## config.mk

```make
export PLATFORM = ihp-sg13g2
export DESIGN_NAME = mux_sel_sequencer_flat
export DESIGN_NICKNAME = d
export VERILOG_FILES = /design/src/rtl/mux_sel_sequencer_if.sv /design/src/rtl/mux_sel_sequencer.sv /design/src/flat_wrapper.sv
export SDC_FILE = /design/constraint.sdc
export NUM_CORES = 1
export LEC_CHECK = 0
export BUFFER_PORTS_ARGS = -buffer_cell sg13g2_buf_1
export CAP_MARGIN = 20
export CORE_AREA = 20 20 83 86
export DETAILED_ROUTE_END_ITERATION = 8
export DIE_AREA = 0 0 103 106
export SLEW_MARGIN = 30
export SYNTH_ARGS = -nofsm -noshare
export SYNTH_HDL_FRONTEND = slang
export SYNTH_SLANG_ARGS = --single-unit
```

## constraint.sdc

```tcl
create_clock -name clk -period 1.2 [get_ports clk]
set_input_delay 0.06 -clock clk [delete_from_list [all_inputs] [get_ports clk]]
set_output_delay 0.06 -clock clk [all_outputs]
set_load 0.02 [all_outputs]
```

## src/rtl/mux_sel_sequencer_if.sv

```systemverilog
// Word handshake into the mux select sequencer.
// The upstream side drives the word and in_valid; the sequencer answers with in_ready.
interface mux_sel_sequencer_if #(
    parameter int N = 8
);
    logic         in_valid;
    logic         in_ready;
    logic [N-1:0] in_data;

    modport master (output in_valid, output in_data, input in_ready);
    modport slave  (input in_valid, input in_data, output in_ready);
endinterface

```

## src/rtl/mux_sel_sequencer.sv

```systemverilog
// Upstream controller for the 8:1 bit-select mux: holds a word on data_out and steps
// sel LSB-first, one position per DIV clocks, with frame flags.
//
// state | meaning
// IDLE  | waiting for a word, in_ready high
// SHIFT | walking sel through 0..N-1, bit_valid high
// DONE  | one-cycle end-of-frame, done high
module mux_sel_sequencer #(
    parameter int SEL_W = 3,
    parameter int DIV   = 1
) (
    input  logic                    clk,
    input  logic                    rst,
    mux_sel_sequencer_if.slave      up,
    input  logic                    abort,
    output logic [(2**SEL_W)-1:0]   data_out,
    output logic [SEL_W-1:0]        sel,
    output logic                    bit_valid,
    output logic                    last,
    output logic                    busy,
    output logic                    done
);
    localparam int                N        = 2**SEL_W;
    localparam int                TICK_W   = (DIV > 1) ? $clog2(DIV) : 1;
    localparam logic [TICK_W-1:0] TICK_MAX = TICK_W'(DIV - 1);
    localparam logic [SEL_W-1:0]  SEL_MAX  = SEL_W'(N - 1);

    typedef enum logic [1:0] {IDLE, SHIFT, DONE} state_t;

    state_t            state;
    logic [TICK_W-1:0] tick;
    logic              tick_end;

    // With DIV==1 TICK_MAX is 0, so tick never leaves 0 and sel moves every clock.
    assign tick_end    = (tick == TICK_MAX);
    assign up.in_ready = (state == IDLE);
    assign last        = (state == SHIFT) && (sel == SEL_MAX) && tick_end;

    always_ff @(posedge clk or posedge rst) begin
        if (rst) begin
            state     <= IDLE;
            data_out  <= '0;
            sel       <= '0;
            tick      <= '0;
            bit_valid <= 1'b0;
            busy      <= 1'b0;
            done      <= 1'b0;
        end else begin
            case (state)
                IDLE: begin
                    if (up.in_valid) begin
                        data_out  <= up.in_data;
                        sel       <= '0;
                        tick      <= '0;
                        state     <= SHIFT;
                        bit_valid <= 1'b1;
                        busy      <= 1'b1;
                    end
                end
                SHIFT: begin
                    if (abort) begin
                        state     <= IDLE;
                        sel       <= '0;
                        tick      <= '0;
                        bit_valid <= 1'b0;
                        busy      <= 1'b0;
                    end else if (last) begin
                        // sel stays at N-1 through DONE and into IDLE
                        state     <= DONE;
                        tick      <= '0;
                        bit_valid <= 1'b0;
                        done      <= 1'b1;
                    end else if (tick_end) begin
                        tick <= '0;
                        sel  <= sel + SEL_W'(1);
                    end else begin
                        tick <= tick + TICK_W'(1);
                    end
                end
                DONE: begin
                    state <= IDLE;
                    busy  <= 1'b0;
                    done  <= 1'b0;
                    if (abort) begin
                        sel  <= '0;
                        tick <= '0;
                    end
                end
                default: begin
                    state     <= IDLE;
                    bit_valid <= 1'b0;
                    busy      <= 1'b0;
                    done      <= 1'b0;
                end
            endcase
        end
    end
endmodule

```

## src/flat_wrapper.sv

```systemverilog
// flat-port wrapper written by rule: the top's interface ports become plain ports
module mux_sel_sequencer_flat 
#(
    parameter int SEL_W = 3,
    parameter int DIV   = 1
)
  (clk, rst, abort, data_out, sel, bit_valid, last, busy, done, up_in_valid, up_in_data, up_in_ready);
  mux_sel_sequencer_if #(.N(8)) up_i ();
  input  logic clk;
  input  logic rst;
  input  logic abort;
  output logic [(2**SEL_W)-1:0] data_out;
  output logic [SEL_W-1:0] sel;
  output logic bit_valid;
  output logic last;
  output logic busy;
  output logic done;
  input wire logic [$bits(up_i.in_valid)-1:0] up_in_valid;
  input wire logic [$bits(up_i.in_data)-1:0] up_in_data;
  output wire logic [$bits(up_i.in_ready)-1:0] up_in_ready;
  assign up_i.in_valid = up_in_valid;
  assign up_i.in_data = up_in_data;
  assign up_in_ready = up_i.in_ready;
  mux_sel_sequencer #(.SEL_W(SEL_W), .DIV(DIV)) u_core (.clk(clk), .rst(rst), .up(up_i), .abort(abort), .data_out(data_out), .sel(sel), .bit_valid(bit_valid), .last(last), .busy(busy), .done(done));
endmodule
```

# ---- After elaboration in Yosys (flattened, before gate mapping)
# Index checks and enable logic that the tools add are counted.
dict set report word_totals {
  regBits 17
  output_inout_bits 16
  elab_cells 58
}
dict set report classes {
  add_sub_neg 2
  n_eq_ne 11
  n_mux 24
  bitwise_logic 3
  n_reduce_logical 11
}
# op count
set op_table {}
lappend op_table {{two-way mux 3 bit} 5}
lappend op_table {{two-way mux 1 bit} 10}
lappend op_table {{!= test 2 bit, second input constant} 5}
lappend op_table {{!= test 3 bit, second input constant} 3}
lappend op_table {{case mux 3 bit (3 select lines)} 1}
lappend op_table {{AND reduction 3 bit} 3}
lappend op_table {{two-way mux 2 bit} 3}
lappend op_table {{case mux 1 bit (3 select lines)} 2}
lappend op_table {{AND reduction 2 bit} 3}
lappend op_table {{AND reduction 5 bit} 1}
lappend op_table {{case mux 1 bit (2 select lines)} 2}
lappend op_table {{case mux 2 bit (2 select lines)} 1}
lappend op_table {{adder 3 x 1 -> 3 bit, second input constant} 1}
lappend op_table {{equality test 3 bit, second input constant} 1}
lappend op_table {{NOT 1 bit} 3}
lappend op_table {{nonzero test 3 bit} 1}
lappend op_table {{equality test 2 x 1 -> 1 bit, second input constant} 1}
lappend op_table {{equality test 2 bit, second input constant} 1}
lappend op_table {{logical AND 1 bit} 2}
lappend op_table {{logical NOT 2 bit} 1}
lappend op_table {{adder 1 bit, second input constant} 1}

# ---- Longest topological paths before layout
dict set report depth {
  word_depth 6
  depth_mapped 5
  depth_no_buf 4
}

# ---- Worst setup path after synthesis
# Ideal clock, no wire load.
dict set report synth_path {
  kind {reg-to-reg}
  startpoint {register u_core.sel[1]}
  endpoint {register u_core.sel[1]}
  arrival_time_ps 731
  setup_slack_ps 350
  stages_incl_launch_ff 5
  cell_sequence {dfrbpq_1 -> and3_2 -> a221oi_1 -> o21ai_1 -> a21o_1}
}
dict set report synth_via {
  elab_chain_len 5
  word_cells_on_any_way 10
  cone_classes {add/sub (1); eq/ne (2); mux (4); reduce/logical (3)}
}
# item line_no
set synth_rtl {}
lappend synth_rtl {{start, declared} mux_sel_sequencer.sv:17} ;# output logic [SEL_W-1:0] sel,
lappend synth_rtl {{start signal, assigned} mux_sel_sequencer.sv:75} ;# sel <= sel + SEL_W'(1);
lappend synth_rtl {{adder 3 x 1 -> 3 bit / equality test 3 bit (equally long branches)} {mux_sel_sequencer.sv:75, mux_sel_sequencer.sv:37}}
lappend synth_rtl {{two-way mux 3 bit / logical AND 1 bit (equally long branches)} {mux_sel_sequencer.sv:73, mux_sel_sequencer.sv:37}}
lappend synth_rtl {{two-way mux 3 bit / logical AND 1 bit (equally long branches)} {mux_sel_sequencer.sv:67, mux_sel_sequencer.sv:37}}
lappend synth_rtl {{two-way mux 3 bit / != test 3 bit (equally long branches)} n/a}
lappend synth_rtl {{case mux 3 bit (3 select lines) / AND reduction 5 bit (equally long branches)} n/a}
# Parallel ways exist; a longest one is shown, timed or not. The select of a mux whose other input is x is not followed.
# A chain may end at the register's enable or synchronous reset.

# ---- Final worst setup path
dict set report layout_path {
  startpoint {register u_core.state[0]}
  endpoint {register u_core.data_out[6]}
}
dict set report layout_via {
  elab_chain_len 2
}
# item line_no
set layout_rtl {}
lappend layout_rtl {{start, declared} mux_sel_sequencer.sv:30} ;# state_t state;
lappend layout_rtl {{start signal, assigned} mux_sel_sequencer.sv:41} ;# state <= IDLE;
lappend layout_rtl {{start signal, assigned} mux_sel_sequencer.sv:55} ;# state <= SHIFT;
lappend layout_rtl {{start signal, assigned} mux_sel_sequencer.sv:62} ;# state <= IDLE;
lappend layout_rtl {{logical NOT 2 bit} mux_sel_sequencer.sv:49} ;# case (state)
lappend layout_rtl {{AND reduction 2 bit (no line)} n/a}
lappend layout_rtl {{end signal, assigned} mux_sel_sequencer.sv:52} ;# data_out <= up.in_data;
lappend layout_rtl {{end, declared} mux_sel_sequencer.sv:16} ;# output logic [(2**SEL_W)-1:0] data_out,
# Every way passes these cells.

==> flow_metrics.env <==
export IMPL_grt_pass1_vias=552
export IMPL_synth_compound_gate_area_share=0.0866
export IMPL_grt_pass1_wl_um=3690
export IMPL_wl_um=2420
export IMPL_coreArea_um2=3770
export IMPL_yosys_top_cells_count="16 x dfrbpq_1, 8 x mux2_1, 6 x o21ai_1, 4 x nand2_1, 4 x nand3_1"
export IMPL_yosysMostFrequentCell="dfrbpq_1"
export IMPL_avgSynthCellArea_um2=21.0
export IMPL_period_needed_ns=0.967
export IMPL_required_ns=1.27
export IMPL_synth_top_area_share=0.623
export IMPL_ys_seq_area_frac=0.623
export IMPL_setup_ws_ns=0.233
export IMPL_grtUsageTotal=0.0352
export IMPL_hold_viol=0
export IMPL_rsz0062_at_grt="false"
export IMPL_synthesis_nets=72
export IMPL_insertion_delay_ns=0.18
export IMPL_synthFlopType="dfrbpq_1"
export IMPL_dieArea_um2=10900
export IMPL_nNetsFinal=109
export IMPL_rows=16
export IMPL_yosysTopAreaCell="dfrbpq_1"
export IMPL_synth_comb_area_leader="simple AND/OR/NAND/NOR gates"
export IMPL_wl_metal3_um=1080
export IMPL_taps=0
export IMPL_post_route_drc_count=0
export IMPL_crit_reg2reg_launch="u_core.state[0]$_DFFE_PP0P_"
export IMPL_routed_via_density=5.40
export IMPL_worst_pin_slew_ns=0.214
export IMPL_slowest_delay_ns=0.26
export IMPL_ios=28
export IMPL_fin_crit_sh=0.806
export IMPL_crit_slowest_cell="dfrbpq_1"
export IMPL_die_y_um=106
export IMPL_synth_cell_types=19
export IMPL_synth_xor_area_frac=0
export IMPL_synthMuxAreaShare=0.115
export IMPL_grt_overflow=0
export IMPL_clock_skew_ns=0.00270
export IMPL_crit_path_end_kind="flop"
export IMPL_antenna_found_initial=0
export IMPL_place_ws_ns=0.241
export IMPL_die_x_um=103
export IMPL_crit_fanout=8
export IMPL_finalSetupTns_ns=0
export IMPL_ctsHoldBuffers=0
export IMPL_clock_sinks=16
export IMPL_gp_congestion=0.501
export IMPL_start_util=0.333
export IMPL_ir_worst_vdd_mv=2.67
export IMPL_grt_max_degree=9
export IMPL_power_density_nw_per_um2=834
export IMPL_ant_nets=0
export IMPL_status="finished, final reports clean"
export IMPL_p_leak_nw=146
export IMPL_dr_pass1_iters=4
export IMPL_htree_levels=2
export IMPL_port_buffers=27
export IMPL_cp_start_kind="flop"
export IMPL_synth_cells=60
export IMPL_relSlewSlack=0.915
export IMPL_cp_cell_sequence="nor2_2, nand2_1, buf_1, mux2_1"
export IMPL_drtIter0Drc=20
export IMPL_netlist_area_um2=1260
export IMPL_slew_viol_final=0
export IMPL_crit_start="u_core.state[0]$_DFFE_PP0P_"
export IMPL_fmaxAchievable_mhz=1030
export IMPL_clockBufferDepth=2
export IMPL_via_count=513
export IMPL_finalSetupViolCount=0
export IMPL_ys_seq_elements=16
export IMPL_fanout_violations=0
export IMPL_fillCellCount=242
export IMPL_clk_pin_slew_worst_paths_ns=0.05
export IMPL_cts_tree="built"
export IMPL_path_class="flop to flop"
export IMPL_synth_simple_gate_area_share=0.150
export IMPL_wl_per_cell_um=25.5
export IMPL_drive_above_1_share=0.0947
export IMPL_dpl_hpwl_um=1990
export IMPL_critPathArrivalTime_ns=1.04
export IMPL_drv_cap=0
export IMPL_whs_ns=0.0657
export IMPL_postCtsResizedCells=0
export IMPL_syn_to_final_growth_pct=20.3
export IMPL_synth_warnings=1
export IMPL_clockRootBuffer="buf_2"
export IMPL_route_metal4_wl_um=0
export IMPL_num_antenna_cells=0
export IMPL_hp_start="up_in_data[4]"
export IMPL_hold_path_class="primary input to flop"
export IMPL_synth_area_leaders="dfrbpq_1 62%, mux2_1 12%, o21ai_1 4.3%"
export IMPL_cts_setup_buffers=0
export IMPL_wl_metal2_um=1340
export IMPL_cts_buffers=5
==> critical path, delay by kind of cell (launching register included) <==
kind	cells	cell delay [ns]
simple gates	2	0.16
flops	1	0.26
buf+inv	1	0.22
mux	1	0.21
==> path summary, 6_finish.rpt <==
path                                                  endpoint  slack, ns  cells past startpoint
worst min-delay path            u_core.data_out[4]$_DFFE_PP0P_       0.07                      2
min in group asynchronous       u_core.data_out[0]$_DFFE_PP0P_       0.09                      2
max in group asynchronous              u_core.done$_DFFE_PP0P_       0.83                      3
worst max register to register  u_core.data_out[6]$_DFFE_PP0P_       0.23                      4
worst min register to register         u_core.done$_DFFE_PP0P_       0.28                      2
worst max-delay path            u_core.data_out[6]$_DFFE_PP0P_       0.23                      4
==> layout make-up <==
class / count / area [um2] / share of cell area
inverter: 3 / 16.3 / 0.0108
timing repair buffer: 31 / 225 / 0.149
multi-input combinational: 40 / 443 / 0.293
clock buffer: 5 / 45.4 / 0.0300
sequential: 16 / 784 / 0.518
==> through the flow <==
stage | instances | utilization | area (um2) | power (mW)
after CTS | 95 | 0.401 | 1510 | 1.28
after global placement | 90 | 0.389 | 1470 | 1.08
after floorplan | 60 | - | 1260 | 1.00
final | 95 | 0.401 | 1510 | 1.26
after detailed placement | 90 | 0.389 | 1470 | 1.08
after global routing | 95 | 0.401 | 1510 | 1.32
==> logic make-up (layout without fill, tap and decap cells) <==
| group | after synthesis | count (layout) |
|---|---|---|
| compound gates | 11 | 11 |
| simple gates | 21 | 21 |
| buf+inv | 4 | 39 |
| mux | 8 | 8 |
| flops | 16 | 16 |
==> sequential cells by signal (all words and copies together), names as in the netlist <==
name              flops
u_core.data_out       8
u_core.sel            3
u_core.state          2
u_core.bit_valid      1
u_core.busy           1
u_core.done           1
==> layer usage <==
layer	global-route usage	part of all wire
Metal5	0	0
Metal2	0.0943	0.55
Metal4	0	0
Metal3	0.0527	0.45
==> power breakdown <==
group	internal [mW]	switching [mW]
clock	0.0823	0.115
combinational	0.0888	0.119
sequential	0.822	0.0351
total	0.993	0.269
==> cells in the final DEF (no fill, tap or decap), drive strengths merged <==
master / synthesis / routed
inv: 3 / 3
a21o: 1 / 1
nand2: 5 / 5
nor2b: 3 / 3
nand3: 4 / 4
a21oi: 3 / 3
a221oi: 1 / 1
o21ai: 6 / 6
nor2: 4 / 4
and2: 1 / 1
nand2b: 1 / 1
mux2: 8 / 8
nor3: 2 / 2
buf: 1 / 36
dfrbpq: 16 / 16
and3: 1 / 1
Power figures use the tool's default switching activity.
